## src/rtl/lookahead_ram_pkg.sv

```systemverilog
// lookahead_ram_pkg: shared state type and helpers for the lookahead multiport RAM.
package lookahead_ram_pkg;
    localparam int MAX_DW = 1024;
    typedef enum logic {CLEAR, READY} state_t;
    function automatic int clog2_min1(input int n);
        return (n <= 2) ? 1 : $clog2(n);
    endfunction
    // Symbol s of new_w replaces symbol s of old_w wherever mask[s] is set.
    function automatic logic [MAX_DW-1:0] sym_merge(input logic [MAX_DW-1:0] old_w,
                                                   input logic [MAX_DW-1:0] new_w,
                                                   input logic [MAX_DW-1:0] mask,
                                                   input int sw);
        logic [MAX_DW-1:0] r;
        for (int b = 0; b < MAX_DW; b++) r[b] = mask[10'(b / sw)] ? new_w[b] : old_w[b];
        return r;
    endfunction
endpackage

```

## src/rtl/lookahead_multiport_ram_if.sv

```systemverilog
// lookahead_multiport_ram_if: write port plus NUM_RD packed read ports.
interface lookahead_multiport_ram_if import lookahead_ram_pkg::*; #(
    parameter int DATA_WIDTH   = 32,
    parameter int SYMBOL_WIDTH = 8,
    parameter int DEPTH        = 16,
    parameter int NUM_RD       = 2
);
    localparam int AW   = clog2_min1(DEPTH);
    localparam int NSYM = DATA_WIDTH / SYMBOL_WIDTH;
    logic [AW-1:0]                wr_address;
    logic [DATA_WIDTH-1:0]        wr_writedata;
    logic [NSYM-1:0]              wr_byteenable;
    logic                         wr_write;
    logic                         wr_waitrequest;
    logic [NUM_RD*AW-1:0]         rd_address;
    logic [NUM_RD-1:0]            rd_read;
    logic [NUM_RD*DATA_WIDTH-1:0] rd_readdata;
    logic [NUM_RD-1:0]            rd_readdatavalid;
    modport master (
        output wr_address, wr_writedata, wr_byteenable, wr_write, rd_address, rd_read,
        input  wr_waitrequest, rd_readdata, rd_readdatavalid
    );
    modport slave (
        input  wr_address, wr_writedata, wr_byteenable, wr_write, rd_address, rd_read,
        output wr_waitrequest, rd_readdata, rd_readdatavalid
    );
endinterface

```

## src/rtl/lookahead_rd_port.sv

```systemverilog
// lookahead_rd_port: one array replica with a two-stage read pipeline that folds in writes from the read cycle and the next.
module lookahead_rd_port import lookahead_ram_pkg::*; #(
    parameter int DATA_WIDTH   = 32,
    parameter int SYMBOL_WIDTH = 8,
    parameter int DEPTH        = 16,
    parameter int AW           = 4
) (
    input  logic                               clk,
    input  logic                               reset_n,
    input  logic                               we,
    input  logic [AW-1:0]                      waddr,
    input  logic [DATA_WIDTH-1:0]              wdata,
    input  logic [DATA_WIDTH/SYMBOL_WIDTH-1:0] wbe,
    input  logic                               re,
    input  logic [AW-1:0]                      raddr,
    output logic [DATA_WIDTH-1:0]              rdata,
    output logic                               rvalid
);
    localparam int NSYM = DATA_WIDTH / SYMBOL_WIDTH;
    logic [DATA_WIDTH-1:0] mem [DEPTH];
    logic [DATA_WIDTH-1:0] q1, b1;
    logic [NSYM-1:0]       m1, m2;
    logic [AW-1:0]         a1;
    logic                  v1, oor1;
    assign m2 = {NSYM{we && waddr == a1}} & wbe;
    // Storage has no reset so it maps onto block RAM; the read sees pre-write contents.
    always_ff @(posedge clk) begin
        for (int s = 0; s < NSYM; s++)
            if (we && wbe[s]) mem[waddr][s*SYMBOL_WIDTH +: SYMBOL_WIDTH] <= wdata[s*SYMBOL_WIDTH +: SYMBOL_WIDTH];
        q1 <= mem[raddr];
        a1 <= raddr;
        oor1 <= int'(raddr) >= DEPTH;
        b1 <= wdata;
        m1 <= {NSYM{we && waddr == raddr}} & wbe;
    end
    always_ff @(posedge clk) begin
        if (!reset_n) begin
            v1 <= 1'b0;
            rvalid <= 1'b0;
            rdata <= '0;
        end else begin
            v1 <= re;
            rvalid <= v1;
            if (v1) rdata <= oor1 ? '0 : DATA_WIDTH'(sym_merge(
                sym_merge(MAX_DW'(q1), MAX_DW'(b1), MAX_DW'(m1), SYMBOL_WIDTH),
                MAX_DW'(wdata), MAX_DW'(m2), SYMBOL_WIDTH));
        end
    end
endmodule

```

## src/rtl/lookahead_multiport_ram.sv

```systemverilog
// lookahead_multiport_ram: one write port, NUM_RD bypassing read ports, optional zeroing sweep after reset.
module lookahead_multiport_ram import lookahead_ram_pkg::*; #(
    parameter int DATA_WIDTH     = 32,
    parameter int SYMBOL_WIDTH   = 8,
    parameter int DEPTH          = 16,
    parameter int NUM_RD         = 2,
    parameter bit CLEAR_ON_RESET = 1
) (
    input logic clk,
    input logic reset_n,
    lookahead_multiport_ram_if.slave bus
);
    localparam int AW   = clog2_min1(DEPTH);
    localparam int NSYM = DATA_WIDTH / SYMBOL_WIDTH;
    state_t                state;
    logic [AW-1:0]         clr_addr, waddr;
    logic                  sweep, we;
    logic [DATA_WIDTH-1:0] wdata;
    logic [NSYM-1:0]       wbe;
    logic [DATA_WIDTH-1:0] rdata [NUM_RD];
    logic [NUM_RD-1:0]     rvalid;
    always_ff @(posedge clk) begin
        if (!reset_n) begin
            state <= CLEAR;
            clr_addr <= AW'(DEPTH - 1);
            bus.wr_waitrequest <= 1'b1;
        end else begin
            bus.wr_waitrequest <= CLEAR_ON_RESET && state != READY;
            if (state == CLEAR) begin
                if (!CLEAR_ON_RESET || clr_addr == '0) state <= READY;
                else clr_addr <= clr_addr - 1'b1;
            end
        end
    end
    // The sweep owns the write port until READY; waitrequest keeps users off it.
    always_comb begin
        sweep = reset_n && CLEAR_ON_RESET && state == CLEAR;
        we = sweep || (reset_n && !bus.wr_waitrequest && bus.wr_write && int'(bus.wr_address) < DEPTH);
        waddr = sweep ? clr_addr : bus.wr_address;
        wdata = sweep ? '0 : bus.wr_writedata;
        wbe = sweep ? '1 : bus.wr_byteenable;
    end
    for (genvar i = 0; i < NUM_RD; i++) begin : g_rd
        lookahead_rd_port #(
            .DATA_WIDTH(DATA_WIDTH), .SYMBOL_WIDTH(SYMBOL_WIDTH), .DEPTH(DEPTH), .AW(AW)
        ) u_rd (
            .clk(clk), .reset_n(reset_n), .we(we), .waddr(waddr), .wdata(wdata), .wbe(wbe),
            .re(reset_n && !bus.wr_waitrequest && bus.rd_read[i]),
            .raddr(bus.rd_address[i*AW +: AW]),
            .rdata(rdata[i]), .rvalid(rvalid[i])
        );
        assign bus.rd_readdata[i*DATA_WIDTH +: DATA_WIDTH] = rdata[i];
    end
    assign bus.rd_readdatavalid = rvalid;
endmodule

```

## src/flat_wrapper.sv

```systemverilog
// flat-port wrapper written by rule: the top's interface ports become plain ports
module lookahead_multiport_ram_flat import lookahead_ram_pkg::*;
#(
    parameter int DATA_WIDTH     = 32,
    parameter int SYMBOL_WIDTH   = 8,
    parameter int DEPTH          = 16,
    parameter int NUM_RD         = 2,
    parameter bit CLEAR_ON_RESET = 1
)
  (clk, reset_n, bus_wr_address, bus_wr_writedata, bus_wr_byteenable, bus_wr_write, bus_rd_address, bus_rd_read, bus_wr_waitrequest, bus_rd_readdata, bus_rd_readdatavalid);
  lookahead_multiport_ram_if #(.DATA_WIDTH(DATA_WIDTH), .SYMBOL_WIDTH(SYMBOL_WIDTH), .DEPTH(DEPTH), .NUM_RD(NUM_RD)) bus_i ();
  input logic clk;
  input logic reset_n;
  input wire logic [$bits(bus_i.wr_address)-1:0] bus_wr_address;
  input wire logic [$bits(bus_i.wr_writedata)-1:0] bus_wr_writedata;
  input wire logic [$bits(bus_i.wr_byteenable)-1:0] bus_wr_byteenable;
  input wire logic [$bits(bus_i.wr_write)-1:0] bus_wr_write;
  input wire logic [$bits(bus_i.rd_address)-1:0] bus_rd_address;
  input wire logic [$bits(bus_i.rd_read)-1:0] bus_rd_read;
  output wire logic [$bits(bus_i.wr_waitrequest)-1:0] bus_wr_waitrequest;
  output wire logic [$bits(bus_i.rd_readdata)-1:0] bus_rd_readdata;
  output wire logic [$bits(bus_i.rd_readdatavalid)-1:0] bus_rd_readdatavalid;
  assign bus_i.wr_address = bus_wr_address;
  assign bus_i.wr_writedata = bus_wr_writedata;
  assign bus_i.wr_byteenable = bus_wr_byteenable;
  assign bus_i.wr_write = bus_wr_write;
  assign bus_i.rd_address = bus_rd_address;
  assign bus_i.rd_read = bus_rd_read;
  assign bus_wr_waitrequest = bus_i.wr_waitrequest;
  assign bus_rd_readdata = bus_i.rd_readdata;
  assign bus_rd_readdatavalid = bus_i.rd_readdatavalid;
  lookahead_multiport_ram #(.DATA_WIDTH(DATA_WIDTH), .SYMBOL_WIDTH(SYMBOL_WIDTH), .DEPTH(DEPTH), .NUM_RD(NUM_RD), .CLEAR_ON_RESET(CLEAR_ON_RESET)) u_core (.clk(clk), .reset_n(reset_n), .bus(bus_i));
endmodule
```

## config.mk

```make
export PLATFORM = ihp-sg13g2
export DESIGN_NAME = lookahead_multiport_ram_flat
export DESIGN_NICKNAME = d
export VERILOG_FILES = /design/src/rtl/lookahead_ram_pkg.sv /design/src/rtl/lookahead_multiport_ram_if.sv /design/src/rtl/lookahead_rd_port.sv /design/src/rtl/lookahead_multiport_ram.sv /design/src/flat_wrapper.sv
export SDC_FILE = /design/constraint.sdc
export NUM_CORES = 1
export LEC_CHECK = 0
export BUFFER_PORTS_ARGS = -buffer_cell sg13g2_buf_2
export CELL_PAD_IN_SITES_DETAIL_PLACEMENT = 1
export CELL_PAD_IN_SITES_GLOBAL_PLACEMENT = 1
export CORE_MARGIN = 20
export CORE_UTILIZATION = 40
export CTS_CLUSTER_DIAMETER = 150
export DETAILED_ROUTE_END_ITERATION = 10
export PLACE_DENSITY = 0.68
export SYNTH_ARGS = -nofsm -noshare
export SYNTH_HDL_FRONTEND = slang
export SYNTH_SLANG_ARGS = --single-unit
```

## constraint.sdc

```tcl
create_clock -name clk -period 1.6 [get_ports clk]
set_clock_uncertainty 0.15 [all_clocks]
set_input_delay 0.32 -clock clk [delete_from_list [all_inputs] [get_ports clk]]
set_output_delay 0.32 -clock clk [all_outputs]
set_load 0.05 [all_outputs]
```

## ihp-sg13g2_excerpts/config.mk

```make
# Excerpt of ihp-sg13g2/config.mk
# A value set with ?= is a default, which the design's own settings replace.
export DONT_USE_CELLS += \
sg13g2_lgcp_1 \
sg13g2_sighold \
sg13g2_slgcp_1 \
sg13g2_dfrbp_2
export CORE_MARGIN ?= 17.5
export PLACE_DENSITY ?= 0.65
export MIN_ROUTING_LAYER    ?= Metal2
export MAX_ROUTING_LAYER    ?= Metal5
```

## ihp-sg13g2_excerpts/tech.lef

```lef
# Excerpt of ihp-sg13g2/lef/sg13g2_tech.lef
LAYER Metal1
  TYPE ROUTING ;
  DIRECTION HORIZONTAL ;
  PITCH 0.42 ;
  WIDTH 0.16 ;
END Metal1
LAYER Metal2
  TYPE ROUTING ;
  DIRECTION VERTICAL ;
  PITCH 0.48 ;
  WIDTH 0.20 ;
END Metal2
LAYER Metal3
  TYPE ROUTING ;
  DIRECTION HORIZONTAL ;
  PITCH 0.42 ;
  WIDTH 0.20 ;
END Metal3
LAYER Metal4
  TYPE ROUTING ;
  DIRECTION VERTICAL ;
  PITCH 0.48 ;
  WIDTH 0.20 ;
END Metal4
LAYER Metal5
  TYPE ROUTING ;
  DIRECTION HORIZONTAL ;
  PITCH 0.42 ;
  WIDTH 0.20 ;
END Metal5
# Excerpt of ihp-sg13g2/lef/sg13g2_stdcell.lef
SITE CoreSite
  CLASS CORE ;
  SIZE 0.48 BY 3.78 ;
END CoreSite
```

## ihp-sg13g2_excerpts/setRC.tcl

```tcl
# Excerpt of ihp-sg13g2/setRC.tcl
# kohm/um and pF/um, for estimates until the routed wires are extracted.
set_layer_rc -layer Metal2 -resistance 2.53519E-03 -capacitance 1.69121E-04
set_layer_rc -layer Metal3 -resistance 1.54329E-03 -capacitance 1.82832E-04
set_layer_rc -layer Metal4 -resistance 6.31424E-04 -capacitance 1.66454E-04
set_layer_rc -layer Metal5 -resistance 6.84051E-04 -capacitance 8.57431E-05
set_wire_rc -signal -resistance 2.07259E-03 -capacitance 1.73072E-04
set_wire_rc -clock -resistance 2.48603E-03 -capacitance 1.44812E-04
```

## ihp-sg13g2_excerpts/cells.lib

```liberty
/* An excerpt, not the whole library; the values are those that the flow read. It holds, for a
   selection of cell families, the type with the most instances after synthesis (run 1). Some cells
   of the worst setup path after layout (run 1) are included. Delay tables are given for some arcs
   of that path. Everything else is left out. */
/* ihp-sg13g2/lib/sg13g2_stdcell_typ_1p20V_25C.lib */
library (sg13g2_stdcell_typ_1p20V_25C) {
  delay_model : table_lookup;
  capacitive_load_unit (1,pf);
  leakage_power_unit : "1pW";
  time_unit : "1ns";
  voltage_unit : "1V";
  nom_temperature : 25;
  nom_voltage : 1.2;
  operating_conditions (sg13g2_stdcell_typ_1p20V_25C) {
    process : 1;
    temperature : 25;
    voltage : 1.2;
  }
  lu_table_template (TIMING_DELAY_7x7ds1) {
    variable_1 : input_net_transition;
    variable_2 : total_output_net_capacitance;
  }
  cell (sg13g2_buf_16) {
    area : 45.36;
    pin (X) {
      direction : "output";
      function : "A";
      timing () {
        related_pin : "A";
        timing_sense : positive_unate;
        timing_type : combinational;
        cell_fall (TIMING_DELAY_7x7ds1) {
          index_1 ("0.0186, 0.0966, 0.174, 0.3294, 0.6408, 1.263, 2.5074");
          index_2 ("0.001, 0.3744, 0.624, 1.0368, 1.728, 2.88, 4.8");
          values ( \
            "0.0631229, 0.12956, 0.165312, 0.223308, 0.320019, 0.480939, 0.749005", \
            "0.100157, 0.167888, 0.203552, 0.261638, 0.358405, 0.519348, 0.78702", \
            "0.124746, 0.194519, 0.230303, 0.288416, 0.385101, 0.546034, 0.813954", \
            "0.160312, 0.234926, 0.270804, 0.328902, 0.425571, 0.586231, 0.854067", \
            "0.208986, 0.292811, 0.329244, 0.386726, 0.482565, 0.643289, 0.910704", \
            "0.26891, 0.367907, 0.406347, 0.464199, 0.560185, 0.719694, 0.985989", \
            "0.346639, 0.465055, 0.50836, 0.569306, 0.66554, 0.826143, 1.0922" \
          );
        }
      }
    }
    pin (A) {
      direction : "input";
      capacitance : 0.0170499;
    }
  }
  cell (sg13g2_buf_2) {
    area : 9.072;
    cell_leakage_power : 181.545;
    pin (X) {
      direction : "output";
      function : "A";
    }
    pin (A) {
      direction : "input";
      capacitance : 0.00261926;
    }
  }
  cell (sg13g2_dfrbpq_1) {
    area : 48.9888;
    cell_leakage_power : 510.516;
    pin (Q) {
      direction : "output";
      function : "IQ";
    }
    pin (CLK) {
      direction : "input";
      capacitance : 0.00276968;
    }
    pin (D) {
      direction : "input";
      capacitance : 0.00141962;
    }
    pin (RESET_B) {
      direction : "input";
      capacitance : 0.00508666;
    }
    ff (IQ,IQN) {
      clear : "RESET_B'";
      clocked_on : "CLK";
      next_state : "D";
    }
  }
  cell (sg13g2_mux2_1) {
    area : 18.144;
    cell_leakage_power : 246.339;
    pin (X) {
      direction : "output";
      function : "(!S*A0)+(S*A1)";
    }
    pin (A0) {
      direction : "input";
      capacitance : 0.00278055;
    }
    pin (A1) {
      direction : "input";
      capacitance : 0.00288461;
    }
    pin (S) {
      direction : "input";
      capacitance : 0.00505031;
    }
  }
  cell (sg13g2_nand3_1) {
    area : 9.072;
    cell_leakage_power : 87.1848;
    pin (Y) {
      direction : "output";
      function : "!(A*B*C)";
    }
    pin (A) {
      direction : "input";
      capacitance : 0.00287977;
    }
    pin (B) {
      direction : "input";
      capacitance : 0.00300949;
    }
    pin (C) {
      direction : "input";
      capacitance : 0.00297917;
    }
  }
  cell (sg13g2_o21ai_1) {
    area : 9.072;
    pin (Y) {
      direction : "output";
      function : "!((A1+A2)*B1)";
      timing () {
        related_pin : "A2";
        timing_sense : negative_unate;
        timing_type : combinational;
        cell_rise (TIMING_DELAY_7x7ds1) {
          index_1 ("0.0186, 0.0966, 0.174, 0.3294, 0.6408, 1.263, 2.5074");
          index_2 ("0.001, 0.0234, 0.039, 0.0648, 0.108, 0.18, 0.3");
          values ( \
            "0.0584838, 0.216364, 0.323736, 0.501108, 0.797254, 1.29094, 2.11355", \
            "0.0878974, 0.251992, 0.359716, 0.537206, 0.834034, 1.32767, 2.1505", \
            "0.108542, 0.286795, 0.394957, 0.572486, 0.869307, 1.3633, 2.186", \
            "0.138326, 0.351492, 0.466028, 0.646014, 0.942668, 1.43697, 2.25916", \
            "0.182284, 0.454787, 0.590403, 0.787454, 1.09313, 1.58775, 2.4096", \
            "0.246029, 0.602823, 0.773941, 1.01491, 1.36082, 1.8818, 2.7062", \
            "0.341258, 0.812032, 1.03885, 1.34698, 1.78162, 2.39048, 3.28783" \
          );
        }
      }
    }
    pin (A1) {
      direction : "input";
      capacitance : 0.00337155;
    }
    pin (A2) {
      direction : "input";
      capacitance : 0.0033406;
    }
    pin (B1) {
      direction : "input";
      capacitance : 0.00320963;
    }
  }
}
```

======== Yosys cells after proc, flatten, opt, wreduce, memory -nomap -nowiden ========
Memories as Yosys holds them, arrays and structs flattened. A register that Yosys moved wholly into a read port is not among the register bits.
Cells that the tools add are included.
storage, ports and cells
  flip-flop bits (word level) ............. 122
  latch bits .............................. 0
  RAM bits ................................ 1024
  memory bits (read-only) ................. 0
  bits of input ports ..................... 53
  logic and storage cells ................. 185
  memories kept ........................... 2
operators by class
  add/sub/neg operators ................... 1
  multiply operators ...................... 0
  divide/modulo/power cells ............... 0
  magnitude comparators ................... 0
  equal/unequal tests ..................... 4
  shifts and indexed selects .............. 0
  muxes and demuxes ....................... 141
  bitwise operators ....................... 6
  reductions and logical operators ........ 17
memories
  memory                   depth  bits a word  rd ports  clocked after Yosys merged registers in  wr ports  RTL line                 text
  u_core.g_rd[0].u_rd.mem  16     32           1         1                                        1         lookahead_rd_port.sv:20  logic [DATA_WIDTH-1:0] mem [DEPTH];
  u_core.g_rd[1].u_rd.mem  16     32           1         1                                        1         lookahead_rd_port.sv:20
operators by type and width
  operator               number
  $mux W1                138
  $mux W32               1
  $and A4 B4 Y4          4
  $eq A4 B4 Y1           4
  $logic_and A1 B1 Y1    13
  $mux W4                2
  $logic_not A4 Y1       1
  $sub A4 B1 Y4 const B  1
  $not A1 Y1             2
  $reduce_and A2 Y1      1
  $logic_not A1 Y1       1
  $logic_or A1 B1 Y1     1

======== Longest topological paths before layout ========
Gate-level depths: netlist (run 1).
  word-level depth ........................ 7
  mapped depth ............................ 12

======== By module ========
Synthesis (run 1) repeated with hierarchy kept, for this count alone.
second synthesis, totals
  cells, all modules ...................... 3882
  area, all modules ....................... 105427.5 µm²
modules (own cells, without submodules)
  module                                   instances  cells each  area an instance (µm²)  seq. area each (µm²)
  lookahead_rd_port (u_core.g_rd[1].u_rd)  1          1902        52242.0                 30275.1
  lookahead_rd_port (u_core.g_rd[0].u_rd)  1          1902        52209.4                 30275.1
  lookahead_multiport_ram                  1          78          976.1                   293.9

======== Worst setup path after synthesis (run 1) ========
No wires, ideal clock.
  path kind ............................... input to register
  start ................................... input reset_n
  end ..................................... register u_core.g_rd[0].u_rd.rdata[14]
  library setup time ...................... 0.125 ns
  arrival ................................. 1.368 ns
  data required time ...................... 1.325 ns
  setup slack ............................. -0.044 ns
  stages .................................. 11
  cell sequence ........................... buf_8 > nand2b_2 > buf_8 > mux2_1 > buf_4 > xor2_1 > nor4_2 > buf_8 > buf_16 > nand3b_1 > nand3_1
on the way
  word-level cells in the longest chain between the ends .. 6
  elaborated cells between the ends (all ways) .. 11
ends and longest elaborated chain
  element                                                    RTL line                                                      text
  start, declared                                            flat_wrapper.sv:13                                            input logic reset_n;
  $logic_and A1 B1 Y1 (on tied branches)                     lookahead_multiport_ram.sv:37, lookahead_multiport_ram.sv:38
  $mux W4 / $logic_and A1 B1 Y1 (equally long branches)      lookahead_multiport_ram.sv:39, lookahead_multiport_ram.sv:38
  $eq A4 B4 Y1 / $logic_or A1 B1 Y1 (equally long branches)  lookahead_rd_port.sv:25, lookahead_multiport_ram.sv:38
  $logic_and A1 B1 Y1                                        lookahead_rd_port.sv:25                                       assign m2 = {NSYM{we && waddr == a1}} & wbe;
  $and A4 B4 Y4                                              lookahead_rd_port.sv:25
  $mux W1                                                    lookahead_ram_pkg.sv:14                                       for (int b = 0; b < MAX_DW; b++) r[b] = mask[10'(b / sw)] ? new_w[b] : old_w[b];
  end signal, assigned                                       lookahead_rd_port.sv:44                                       if (v1) rdata <= oor1 ? '0 : DATA_WIDTH'(sym_merge(
  end, declared                                              lookahead_rd_port.sv:16                                       output logic [DATA_WIDTH-1:0] rdata,
Parallel ways exist; a longest one is shown, timed or not.
A chain may end at the register's enable or synchronous reset.

======== Worst setup path in the final report (run 1) ========
  start ................................... register u_core.state
  end ..................................... memory u_core.g_rd[0].u_rd.mem[2][9]
on the way
  word-level cells in the longest chain between the ends .. 6
  elaborated cells between the ends (all ways) .. 9
ends and longest elaborated chain
  element                                               RTL line                                                      text
  start, declared                                       lookahead_multiport_ram.sv:15                                 state_t state;
  start signal, assigned                                lookahead_multiport_ram.sv:24                                 state <= CLEAR;
  start signal, assigned                                lookahead_multiport_ram.sv:30                                 if (!CLEAR_ON_RESET || clr_addr == '0) state <= READY;
  $not A1 Y1 (no line) (*)                              --
  $logic_and A1 B1 Y1 (*)                               lookahead_multiport_ram.sv:37                                 sweep = reset_n && CLEAR_ON_RESET && state == CLEAR;
  $mux W4 / $logic_or A1 B1 Y1 (equally long branches)  lookahead_multiport_ram.sv:41, lookahead_multiport_ram.sv:38
  $logic_and A1 B1 Y1                                   lookahead_rd_port.sv:29                                       if (we && wbe[s]) mem[waddr][s*SYMBOL_WIDTH +: SYMBOL_WIDTH] <= wdata[s*SYMBOL_WIDTH +: SYMBOL_WIDTH];
  $mux W1                                               lookahead_rd_port.sv:29
  $mux W1 (implied by the code)                         lookahead_rd_port.sv:29
  end, declared                                         lookahead_rd_port.sv:20
Every way passes the cells marked *; elsewhere a longest branch is shown, timed or not.

======== Use of the excerpt's cells after synthesis (run 1) ========
cells by type
  cell type                      number  area (µm²)
  dfrbpq_1                       698     34194.2
  mux2_1                         581     10541.7
  buf_2                          155     1406.2
  nand3_1                        134     1215.6
  o21ai_1                        18      163.3
  buf_16                         8       362.9
  types not in the excerpt (27)  802     17169.7
  all cells                      2396    65053.5

======== Worst setup path after layout (run 1), arc by arc ========
Loads are pin plus wire capacitance. Wire resistance can move a delay away from a plain table lookup.
start of the path
  path kind ............................... register to register
  clock arrival at the launching flip-flop .. 0.3476 ns
arcs
  cell type  pins    transitions  wire delay to the input (ns)  input transition (ns)  load capacitance (pF)  arc delay (ns)  arrival at the output (ns)
  dfrbpq_2   CLK->Q  rise->fall   0.0000                        0.0258                 0.0223                 0.1990          0.5466
  nand2b_2   A_N->Y  fall->fall   0.0005                        0.0467                 0.0264                 0.1553          0.7024
  buf_2      A->X    fall->fall   0.0002                        0.0979                 0.0143                 0.1158          0.8185
  buf_8      A->X    fall->fall   0.0003                        0.0359                 0.0301                 0.0814          0.9002
  buf_16     A->X    fall->fall   0.0008                        0.0267                 0.0720                 0.0786          0.9796
  buf_16     A->X    fall->fall   0.0031                        0.0291                 0.0308                 0.0734          1.0560
  o21ai_1    A2->Y   fall->rise   0.0002                        0.0219                 0.0155                 0.1621          1.2184
  buf_4      A->X    rise->rise   0.0003                        0.1829                 0.0247                 0.1647          1.3834
  nor2_2     B->Y    rise->fall   0.0004                        0.0470                 0.0216                 0.0589          1.4427
  buf_2      A->X    fall->fall   0.0004                        0.0717                 0.0082                 0.0955          1.5386
  nand2_2    A->Y    fall->rise   0.0001                        0.0271                 0.0176                 0.0471          1.5858
  buf_8      A->X    rise->rise   0.0006                        0.0550                 0.1203                 0.1179          1.7044
  mux2_1     S->X    rise->fall   0.0033                        0.0726                 0.0075                 0.1809          1.8885
at the end point
  arrival ................................. 1.8886 ns
  data required time ...................... 1.6740 ns
  setup slack ............................. -0.2145 ns

==> qor.txt, run 1 <==
status: finished, violations left
failing checks: fanout limit, setup timing
final WL: 151.4 mm
grt ovf: 0
Worst Setup Path Type: flip-flop to flip-flop
post-route ant nets: 0
syn avg cell area: 27.15 um^2
vias in the first global route: 24980
Hold WS: 62.77 ps
unrepaired setup endpoints after global routing: true
largest net degree at the start of global routing: 17
gr usage total: 0.09824
sequential area share after synthesis: 0.5256
GPL Wtd Cong: 0.4833
most frequent cells in the layout: tiehi, dfrbpq_1, mux2_1, mux4_1, buf_2
worst r2r dst: u_core.g_rd[0].u_rd.mem[2][9]$_DFFE_PP_
HPWL Detailed: 110.2 mm
Tot Pwr: 50.27 mW
CP startpoint kind: flip-flop
Synthesis Warnings: 1
unique cell type count in the Yosys netlist: 33
Achievable Freq: 0.5511 GHz
Vias: 22790
mapped cell area: 65050 um^2
clock root buffer: buf_16
Crit Path Max Fanout: 8
hold path start: bus_wr_writedata[31]
Tapcells: 0
commonest non-fill, non-tap cell in the layout: tiehi
share of layout cells above drive strength 1: 0.2011
hold depth: 2
clk sink count: 698
worst-skew pair later-pin latency: 350 ps
Leakage: 5244 nW
max-fanout violation count: 1
die area: 196500 um^2
number of placed cells counting well taps: 3403
total negative slack: -60130 ps
Final Core Density: 0.5160
Setup WS post-layout: -214.5 ps
Layout Cells excl Fill: 3575
# IOs: 120
Final Hold Violating Endpoints: 0
DR DRC count: 0
initial antenna violation count: 5
Layout Nets: 3621
worst path required time: 1670 ps
synthesis-to-finish area growth: 26.78%
htree depth: 4
CTS Buf Count: 105
dpl cell area: 75610 um^2
# diodes: 0
worst hold path type: primary input to flip-flop
FF-to-FF Start: u_core.state$_SDFF_PN0_
TritonCTS clock tree: built
IO buf count: 119
r2r worst-path depth: 12
slew margin rel.: 0.8405
cell area after layout: 82470 um^2
reg2reg setup slack: -210 ps
Setup WS pre-CTS: -391.4 ps
crit end category: flip-flop
maximum VDD drop: 15.27 mV
Post-Syn Instances: 2396
initial drt markers: 1019
Core ar.: 159800 um^2
Largest delay share family, worst path: buffers and inverters
clk slew on worst S/H paths: 30 ps
worst-case clock buffer depth: 3
crit path cell chain: nand2b_2 -> buf_2 -> buf_8 -> buf_16 -> buf_16 -> o21ai_1 -> buf_4 -> nor2_2 -> buf_2 -> nand2_2 -> buf_8 -> mux2_1
Worst Path Buf+Inv: 7
#FFs+latches synth: 698
worst path arrival time: 1890 ps
crit share post-route: 1.134
first-pass GRT wire length: 217.8 mm
Worst Hold End: u_core.g_rd[0].u_rd.b1[31]$_DFF_P_
reported max-cap violation count: 0
FP Rows: 105
Worst path slowest cell: dfrbpq_2
Pre-antenna DRT Iters: 4
actual slew at the worst max-slew pin: 400.0 ps
drt via density: 6.374
prevailing post-synth register cell: dfrbpq_1
Die H: 443.3 um
wire per inst: 42.36 um
Period minus WS final: 1815 ps
Worst path max stage delay: 200 ps
Die X-Extent: 443.3 um
PD cells: 609.5 nW/um^2
Pins Over Slew Limit: 0
Final Setup Violations: 573
Initial Util: 0.4070
report_power, final:
group,internal (mW),switching [mW]
clock,10.3,5.35
combinational,3.74,2.07
sequential,27.4,1.34
total,41.5,8.75
metal layers:
metal   vias up  GRT usage  routed length (um)
Metal2    10950     0.2440               83750
Metal4        0   0.001783                2184
Metal3      287     0.1557               65500
Metal5        -          0                   0
Metal1    11550          -                   -
logic make-up after synthesis:
group | after synthesis | share of synthesized area
muxes | 901 | 0.3495
and+or+nand+nor | 457 | 0.07090
xor gates and xnor gates | 12 | 0.002678
DFF | 698 | 0.5256
other | 1 | 0.0001116
buffers and inverters | 302 | 0.04733
AOI/OAI and AO/OA | 25 | 0.003877
what timing repair did:
action | 4_1_cts | 5_1_grt
pin swaps | 49 | 42
hold endpoints to repair | 6 | 1
cloned | 0 | 0
setup endpoints to repair | 513 | 552
setup buffers | 32 | 21
resized for setup | 90 | 86
hold buffers | 6 | 1
synth_stat cells (3+ instances only):
cell type | instances | area share
dfrbpq_1 | 698 | 0.53
mux2_1 | 581 | 0.16
mux4_1 | 320 | 0.19
buf_2 | 155 | 0.022
nand3_1 | 134 | 0.019
nand3b_1 | 128 | 0.025
buf_1 | 105 | 0.012
nand2_1 | 49 | 0.0055
and2_1 | 41 | 0.0057
nor2_1 | 40 | 0.0045
nor2b_1 | 21 | 0.0029
o21ai_1 | 18 | 0.0025
buf_8 | 14 | 0.0051
buf_4 | 12 | 0.0027
nor2_2 | 10 | 0.0017
buf_16 | 8 | 0.0056
inv_1 | 8 | 0.00067
nor3_1 | 8 | 0.0011
nor4_2 | 8 | 0.0027
xor2_1 | 8 | 0.0018
nand2_2 | 5 | 0.00084
a21oi_2 | 4 | 0.00089
xnor2_1 | 4 | 0.00089
nand2b_1 | 3 | 0.00042
nand2b_2 | 3 | 0.00067
state kept, by name (all words and copies together), names as in the netlist:
| name | flops |
|---|---|
| u_core.g_rd.u_rd.v1 | 2 |
| u_core.g_rd.u_rd.q1 | 64 |
| u_core.g_rd.u_rd.rdata | 64 |
| u_core.clr_addr | 4 |
| u_core.g_rd.u_rd.b1 | 32 |
| u_core.bus.wr_waitrequest | 1 |
| u_core.g_rd.u_rd.m1 | 8 |
| u_core.g_rd.u_rd.mem | 512 |
| u_core.g_rd.u_rd.rvalid | 2 |
| u_core.state | 1 |
| u_core.g_rd.u_rd.a1 | 8 |
cell type report:
class / instances / area (um^2)
Timing Repair Buffer: 662 / 9910
Tie cell: 698 / 5066
Fill cell: 9173 / 77370
Inverter: 8 / 43.55
Clock buffer: 114 / 5171
Multi-Input combinational cell: 1395 / 28090
Sequential cell: 698 / 34200
worst max path at each step:
stage	to	depth (start not counted)	slack, ps	startpoint
final	u_core.g_rd[0].u_rd.mem[2][9]$_DFFE_PP_	12	-210	u_core.state$_SDFF_PN0_
after global routing	u_core.g_rd[0].u_rd.mem[2][9]$_DFFE_PP_	12	-260	u_core.state$_SDFF_PN0_
after CTS	u_core.g_rd[1].u_rd.rdata[5]$_SDFFE_PN0P_	10	-100	u_core.state$_SDFF_PN0_
after detailed placement	u_core.g_rd[1].u_rd.rdata[19]$_SDFFE_PN0P_	8	-390	reset_n
after global placement	u_core.g_rd[0].u_rd.rdata[18]$_SDFFE_PN0P_	8	-350	reset_n
after floorplan	u_core.g_rd[0].u_rd.rdata[14]$_SDFFE_PN0P_	11	-30	reset_n
Note: power is estimated with default switching activity, not from simulation.
==> run 2: changes to the inputs <==
--- a/config.mk
+++ b/config.mk
@@ -10,6 +10,7 @@
 export CELL_PAD_IN_SITES_GLOBAL_PLACEMENT = 1
 export CORE_MARGIN = 20
 export CORE_UTILIZATION = 40
+export CTS_BUF_LIST = sg13g2_buf_8
 export CTS_CLUSTER_DIAMETER = 150
 export DETAILED_ROUTE_END_ITERATION = 10
 export PLACE_DENSITY = 0.68
==> run 2 against run 1 <==
Effect of this change:
- the run still ends with fanout limit, setup timing unresolved
- sequential power hardly changed
- combinational power barely moved
- non-clock buffer count down 4
- via count fell by 0.32%
- critical path depth down 1
- register-to-register slack improved by 100 ps
- critical path type unchanged
- largest cell class unchanged
==> qor.txt, run 2 (synthesis results as in run 1) <==
largest net degree at the start of global routing: 17 (unchanged)
worst r2r dst: u_core.g_rd[1].u_rd.rdata[10]$_SDFFE_PN0P_ (was u_core.g_rd[0].u_rd.mem[2][9]$_DFFE_PP_)
Setup WS pre-CTS: -391.4 ps (unchanged)
max-fanout violation count: 1 (unchanged)
Vias: 22720 (was 22790)
reported max-cap violation count: 0 (unchanged)
Pint: 36.32 mW (was 41.51 mW)
worst hold path type: primary input to flip-flop (unchanged)
Worst Setup Path Type: flip-flop to flip-flop (unchanged)
switch share: 0.1783 (was 0.1741)
Setup WS post-layout: -110.6 ps (was -214.5 ps)
status: finished, violations left (unchanged)
Comb pwr share: 0.131 (was 0.116)
reg2reg setup slack: -110 ps (was -210 ps)
clk sink count: 698 (unchanged)
crit end category: flip-flop (unchanged)
worst-skew pair later-pin latency: 400 ps (was 350 ps)
most frequent cells in the layout: tiehi, dfrbpq_1, mux2_1, mux4_1, buf_8 (was tiehi, dfrbpq_1, mux2_1, mux4_1, buf_2)
commonest non-fill, non-tap cell in the layout: tiehi (unchanged)
PD cells: 554.2 nW/um^2 (was 609.5 nW/um^2)
Layout Nets: 3617 (was 3621)
net switching power: 7.881 mW (was 8.751 mW)
clock share of power: 0.220 (was 0.312)
htree depth: 4 (unchanged)
Final Hold Violating Endpoints: 0 (unchanged)
worst path required time: 1710 ps (was 1670 ps)
Worst path max stage delay: 200 ps (about the same)
# diodes: 0 (unchanged)
CTS Buf Count: 105 (unchanged)
Largest register FFs: 512 (unchanged)
die area: 196500 um^2 (unchanged)
Worst Path Buf+Inv: 5 (was 7)
CP endpoint: u_core.g_rd[1].u_rd.rdata[10]$_SDFFE_PN0P_ (was u_core.g_rd[0].u_rd.mem[2][9]$_DFFE_PP_)
GPL Wtd Cong: 0.4833 (unchanged)
IO buf count: 119 (unchanged)
Die H: 443.3 um (unchanged)
Worst path slowest cell: dfrbpq_2 (unchanged)
synthesis-to-finish area growth: 22.60% (was 26.78%)
HPWL Detailed: 110.2 mm (unchanged)
final WL: 149.9 mm (was 151.4 mm)
worst-case clock buffer depth: 3 (unchanged)
Pre-antenna DRT Iters: 4 (unchanged)
Leakage: 5335 nW (was 5244 nW)
critical path startpoint: u_core.state$_SDFF_PN0_ (unchanged)
# IOs: 120 (unchanged)
share of layout cells above drive strength 1: 0.1924 (was 0.2011)
CP Depth: 11 (was 12)
Die X-Extent: 443.3 um (unchanged)
crit path cell chain: nand2b_2 -> buf_8 -> o21ai_1 -> nand4_1 -> buf_8 -> buf_8 -> nor4_2 -> buf_8 -> buf_16 -> nand3b_1 -> nand3_1 (was nand2b_2 -> buf_2 -> buf_8 -> buf_16 -> buf_16 -> o21ai_1 -> buf_4 -> nor2_2 -> buf_2 -> nand2_2 -> buf_8 -> mux2_1)
Hold WS: 63.26 ps (was 62.77 ps)
Initial Util: 0.4070 (unchanged)
vias in the first global route: 24960 (was 24980)
wire per inst: 41.98 um (was 42.36 um)
r2r worst-path depth: 11 (was 12)
FF-to-FF Start: u_core.state$_SDFF_PN0_ (unchanged)
initial antenna violation count: 5 (unchanged)
failing checks: fanout limit, setup timing (unchanged)
Pins Over Slew Limit: 0 (unchanged)
worst path arrival time: 1820 ps (was 1890 ps)
initial drt markers: 939 (was 1019)
power share of the sequential group: 0.649 (was 0.572)
drt via density: 6.361 (was 6.374)
Achievable Freq: 0.5846 GHz (was 0.5511 GHz)
cell with the most instances on the worst path: buf_8
Largest delay share family, worst path: simple AND/OR/NAND/NOR gates (was buffers and inverters)
actual slew at the worst max-slew pin: 400.6 ps (was 400.0 ps)
Period minus WS final: 1711 ps (was 1815 ps)
clk slew on worst S/H paths: 40 ps (was 30 ps)
clock root buffer: buf_8 (was buf_16)
Most flops, register: u_core.g_rd.u_rd.mem (unchanged)
slew margin rel.: 0.8402 (was 0.8405)
Tapcells: 0 (unchanged)
Final Setup Violations: 258 (was 573)
# fillers: 9380 (was 9173)
DR DRC count: 0 (unchanged)
FP Rows: 105 (unchanged)
Crit Path Max Fanout: 8 (unchanged)
grt ovf: 0 (unchanged)
CP startpoint kind: flip-flop (unchanged)
first-pass GRT wire length: 216.7 mm (was 217.8 mm)
TritonCTS clock tree: built (unchanged)
Core ar.: 159800 um^2 (unchanged)
maximum VDD drop: 10.62 mV (was 15.27 mV)
post-route ant nets: 0 (unchanged)
crit share post-route: 1.069 (was 1.134)
top flop regs: u_core.g_rd.u_rd.mem x512, u_core.g_rd.u_rd.q1 x64, u_core.g_rd.u_rd.rdata x64 (unchanged)
unrepaired setup endpoints after global routing: true (unchanged)
gr usage total: 0.09776 (was 0.09824)
run 2: worst min-delay path, stage by stage:
cell and delay [ps]:
buf_2 50, and2_1 80, buf_4 110
run 2: layout make-up:
cell class / count / area (um^2) / area share
Inverter: 8 / 43.55 / 0.0005460
Clock inverter: 1 / 18.14 / 0.0002275
Multi-Input combinational cell: 1395 / 28010 / 0.3512
Clock buffer: 113 / 2665 / 0.03342
Timing Repair Buffer: 658 / 9758 / 0.1223
Sequential cell: 698 / 34200 / 0.4288
Tie cell: 698 / 5066 / 0.06352
run 2: routing by layer:
layer | track usage | vias to the layer above | wire (um)
Metal1 | - | 11550 | -
Metal2 | 0.2401 | 10850 | 81750
Metal3 | 0.1574 | 308 | 65600
Metal4 | 0.001486 | 5 | 2495
Metal5 | 0 | - | 46
run 2: worst min-delay path by stage:
stage	start	cells past startpoint	slack, ps	end
after floorplan	u_core.g_rd[0].u_rd.mem[11][16]$_DFFE_PP_	1	160	u_core.g_rd[0].u_rd.mem[11][16]$_DFFE_PP_
after global placement	u_core.g_rd[0].u_rd.mem[1][17]$_DFFE_PP_	1	170	u_core.g_rd[0].u_rd.mem[1][17]$_DFFE_PP_
after detailed placement	u_core.g_rd[0].u_rd.mem[11][27]$_DFFE_PP_	1	170	u_core.g_rd[0].u_rd.mem[11][27]$_DFFE_PP_
after CTS	bus_wr_writedata[28]	3	1	u_core.g_rd[0].u_rd.b1[28]$_DFF_P_
after global routing	bus_wr_writedata[28]	3	2	u_core.g_rd[0].u_rd.b1[28]$_DFF_P_
final	bus_wr_writedata[28]	3	60	u_core.g_rd[0].u_rd.b1[28]$_DFF_P_
run 2: per-stage QoR:
step	total power, mW	setup TNS, ps	instances	instance area, um^2	utilization
after floorplan	32.63	-1468	3093	70110	-
after global routing	45.55	-38180	3571	79760	0.4990
after CTS	44.21	-10040	3554	79110	0.4949
after detailed placement	34.52	-139670	3403	75610	0.4730
final	44.20	-9759	3571	79760	0.4990
after global placement	34.23	-123810	3403	75610	0.4730
run 2: power groups by stage:
| stage | Combinational, mW | Clock (mW) | Sequential, mW |
|---|---|---|---|
| 6_report | 5.78 | 9.71 | 28.7 |
| 5_1_grt | 6.17 | 10.4 | 28.9 |
| 4_1_cts | 5.70 | 9.80 | 28.7 |
| 3_5_place_dp | 5.57 | 0 | 29.0 |
| 3_3_place_gp | 5.49 | 0 | 28.7 |
| 2_1_floorplan | 4.25 | 0 | 28.4 |
run 2: timing repair:
action | CTS | global route
setup buffers | 18 | 18
resized for setup | 54 | 75
endpoints found under the hold margin | 19 | 1
hold buffers | 19 | 1
pin swaps | 29 | 33
setup endpoints to repair | 498 | 584
==> run 3: changes to the inputs <==
--- a/config.mk
+++ b/config.mk
@@ -5,6 +5,7 @@
 export SDC_FILE = /design/constraint.sdc
 export NUM_CORES = 1
 export LEC_CHECK = 0
+export ABC_AREA = 1
 export BUFFER_PORTS_ARGS = -buffer_cell sg13g2_buf_2
 export CELL_PAD_IN_SITES_DETAIL_PLACEMENT = 1
 export CELL_PAD_IN_SITES_GLOBAL_PLACEMENT = 1
@@ -13,7 +14,7 @@
 export CTS_BUF_LIST = sg13g2_buf_8
 export CTS_CLUSTER_DIAMETER = 150
 export DETAILED_ROUTE_END_ITERATION = 10
-export PLACE_DENSITY = 0.68
+export PLACE_DENSITY = 0.73
 export SYNTH_ARGS = -nofsm -noshare
 export SYNTH_HDL_FRONTEND = slang
 export SYNTH_SLANG_ARGS = --single-unit
==> run 3 against run 2 <==
Effect of this change:
- the run still ends with fanout limit, setup timing unresolved
- final cell count grew 77%
- first-iteration DRC count grew 110%
- global-route usage grew 1.8 points
- non-clock buffer count grew 556
- count of clock-buffer cells in the layout is the same
- cell area grew 13%
- sequential power is essentially flat
- register-to-register slack lost 97 ps
- die area grew 9.3%
- total power grew 2.5%
- routed wire length grew 33%
==> qor.txt, run 3 <==
Initial Util: 0.4043 (was 0.4070)
Period minus WS final: 1807 ps (was 1711 ps)
failing checks: fanout limit, setup timing (unchanged)
sequential area share after synthesis: 0.4767 (was 0.5256)
Metal4 Wirelength: 6.308 mm (was 2.495 mm)
Die H: 463.5 um (was 443.3 um)
cell with the most instances on the worst path: buf_8 (unchanged)
PD cells: 501.8 nW/um^2 (was 554.2 nW/um^2)
Synth area leader: dfrbpq_1 (unchanged)
status: finished, violations left (unchanged)
Achievable Freq: 0.5533 GHz (was 0.5846 GHz)
Pins Over Slew Limit: 0 (unchanged)
clk slew on worst S/H paths: 40 ps (about the same)
prevailing post-synth register cell: dfrbpq_1 (unchanged)
Final Core Density: 0.5090 (was 0.4990)
mapped cell area: 71730 um^2 (was 65050 um^2)
Largest register FFs: 512 (unchanged)
largest cells by area after synthesis: dfrbpq_1, o21ai_1, nand2_1 (was dfrbpq_1, mux4_1, mux2_1)
synthesis-to-finish area growth: 25.89% (was 22.60%)
Largest delay share family, worst path: buffers and inverters (was simple AND/OR/NAND/NOR gates)
initial antenna violation count: 0 (was 5)
IO buf count: 119 (unchanged)
crit path cell chain: inv_8 -> buf_8 -> nand3_1 -> nand2_2 -> buf_2 -> inv_4 -> nor2_2 -> inv_4 -> buf_8 -> nor2_2 -> buf_8 -> nand2_2 -> buf_2 -> o21ai_1 (was nand2b_2 -> buf_8 -> o21ai_1 -> nand4_1 -> buf_8 -> buf_8 -> nor4_2 -> buf_8 -> buf_16 -> nand3b_1 -> nand3_1)
WL Metal3: 94.31 mm (was 65.60 mm)
Metal2 Wirelength: 98.77 mm (was 81.75 mm)
Synthesis Warnings: 1 (unchanged)
# diodes: 0 (unchanged)
final WL: 199.5 mm (was 149.9 mm)
Worst path slowest cell: dfrbpq_2 (unchanged)
post-route ant nets: 0 (unchanged)
Layout Nets: 6355 (was 3617)
share of layout cells above drive strength 1: 0.1931 (was 0.1924)
worst-case clock buffer depth: 3 (unchanged)
die area: 214800 um^2 (was 196500 um^2)
Final Setup Violations: 605 (was 258)
Die X-Extent: 463.5 um (was 443.3 um)
worst path arrival time: 1940 ps (was 1820 ps)
unrepaired setup endpoints after global routing: true (unchanged)
Yosys top cell area share: 0.4767 (was 0.5256)
htree depth: 4 (unchanged)
Worst Setup Path Type: flip-flop to flip-flop (unchanged)
Final Hold Violating Endpoints: 0 (unchanged)
Vias: 37380 (was 22720)
reported max-cap violation count: 0 (unchanged)
crit share post-route: 1.130 (was 1.069)
reg2reg setup slack: -210 ps (was -110 ps)
top flop regs: u_core.g_rd.u_rd.mem x512, u_core.g_rd.u_rd.q1 x64, u_core.g_rd.u_rd.rdata x64 (unchanged)
vias in the first global route: 38410 (was 24960)
Crit Path Max Fanout: 6 (was 8)
# IOs: 120 (unchanged)
initial drt markers: 1957 (was 939)
TritonCTS clock tree: built (unchanged)
Setup WS post-layout: -207.3 ps (was -110.6 ps)
wire per inst: 31.62 um (was 41.98 um)
clk sink count: 698 (unchanged)
worst path required time: 1730 ps (was 1710 ps)
gr usage total: 0.1159 (was 0.09776)
syn avg cell area: 15.00 um^2 (was 27.15 um^2)
most frequent cells in the layout: o21ai_1, nand2_1, tiehi, dfrbpq_1, a21oi_1 (was tiehi, dfrbpq_1, mux2_1, mux4_1, buf_8)
Worst path max stage delay: 210 ps (was 200 ps)
count leader, synth: o21ai_1 (was dfrbpq_1)
CP startpoint kind: flip-flop (unchanged)
clock root buffer: buf_8 (unchanged)
DR DRC count: 0 (unchanged)
actual slew at the worst max-slew pin: 368.8 ps (was 400.6 ps)
Pre-antenna DRT Iters: 5 (was 4)
Most flops, register: u_core.g_rd.u_rd.mem (unchanged)
Leakage: 5391 nW (was 5335 nW)
Post-Syn Instances: 4782 (was 2396)
slew margin rel.: 0.8529 (was 0.8402)
Worst Path Buf+Inv: 8 (was 5)
crit end category: flip-flop (unchanged)
worst hold path type: primary input to flip-flop (unchanged)
Tapcells: 0 (unchanged)
grt ovf: 0 (unchanged)
GPL Wtd Cong: 0.5088 (was 0.4833)
FP Rows: 111 (was 105)
max-fanout violation count: 1 (unchanged)
CTS Buf Count: 105 (unchanged)
#FFs+latches synth: 698 (unchanged)
drt via density: 5.925 (was 6.361)
Core ar.: 177400 um^2 (was 159800 um^2)
maximum VDD drop: 23.18 mV (was 10.62 mV)
worst-skew pair later-pin latency: 420 ps (was 400 ps)
unique cell type count in the Yosys netlist: 32 (was 33)
commonest non-fill, non-tap cell in the layout: o21ai_1 (was tiehi)
# fillers: 12340 (was 9380)
most frequent cells after synthesis: o21ai_1, nand2_1, dfrbpq_1 (was dfrbpq_1, mux2_1, mux4_1)
largest net degree at the start of global routing: 17 (unchanged)
total negative slack: -57420 ps (was -9759 ps)
first-pass GRT wire length: 291.2 mm (was 216.7 mm)
HPWL Detailed: 154.8 mm (was 110.2 mm)
-- run 3: changes by cell type after synthesis, sizes merged, moves of 264 or more --
cell   delta
a21oi   +559
inv     +264
mux2    -578
mux4    -320
nand2  +1004
o21ai   +912
-- run 3: worst paths after layout --
path                                                          startpoint  cells past startpoint                                         to
worst min-delay path                                bus_wr_writedata[15]                      4  u_core.g_rd[0].u_rd.mem[12][15]$_DFFE_PP_
worst min register to register  u_core.g_rd[0].u_rd.mem[5][18]$_DFFE_PP_                      2   u_core.g_rd[0].u_rd.mem[5][18]$_DFFE_PP_
worst max register to register                   u_core.state$_SDFF_PN0_                     14   u_core.g_rd[1].u_rd.mem[14][3]$_DFFE_PP_
worst max-delay path                             u_core.state$_SDFF_PN0_                     14   u_core.g_rd[1].u_rd.mem[14][3]$_DFFE_PP_
-- run 3: kinds of logic after synthesis --
logic type	Yosys count	share of synthesized area
XOR/XNOR	5	0.001012
buffers and inverters	770	0.1179
other	1	0.0001012
AND/OR/NAND/NOR	1767	0.2076
flip-flops	698	0.4767
multiplexers	3	0.0007588
AO/OA/AOI/OAI	1538	0.1960
-- run 3: final cells by class --
class	instances	area, um^2	share of cell area
sequential	698	34200	0.3787
multi-input combinational	3313	29380	0.3253
timing repair buffer	1214	17410	0.1928
tie	698	5066	0.05610
clock buffer	113	2665	0.02951
inverter	272	1569	0.01738
clock inverter	1	18.14	0.0002009
-- run 3: timing repair --
item / CTS / global route
cloned: 0 / 0
setup buffers: 60 / 44
endpoints found under the hold margin: 12 / 1
resized for setup: 139 / 162
pin swaps: 37 / 52
hold buffers: 14 / 1
endpoints found under the setup margin: 563 / 609
-- run 3: routing by layer --
metal | global-route usage | vias to the layer above | part of all wire
Metal2 | 0.2652 | 17530 | 0.50
Metal3 | 0.2016 | 884 | 0.47
Metal1 | - | 18960 | -
Metal5 | 0 | - | 0.00039
Metal4 | 0.002272 | 10 | 0.032
-- run 3: worst min-delay path: stages --
cell,delay (ps)
buf_2,70
nand2_2,40
buf_8,90
o21ai_1,70
-- run 3: report_power, final --
part	internal [mW]	total [mW]	switching [mW]
clock network	5.20	9.91	4.70
registers	27.3	28.7	1.42
logic	2.86	6.69	3.83
total	35.4	45.3	9.95
-- run 3: stage by stage --
stage / instances / area (um^2) / setup WS (ps) / hold slack (ps) / total power [mW]
4_1_cts: 6266 / 88580 / -103.0 / 3.620 / 45.00
3_5_place_dp: 6083 / 84120 / -359.7 / 129.9 / 35.10
2_1_floorplan: 5479 / 76820 / -10.70 / 116.0 / 32.34
5_1_grt: 6309 / 90310 / -288.3 / 6.531 / 46.87
3_3_place_gp: 6080 / 84100 / -305.5 / 125.6 / 34.73
6_report: 6309 / 90310 / -207.3 / 76.73 / 45.32
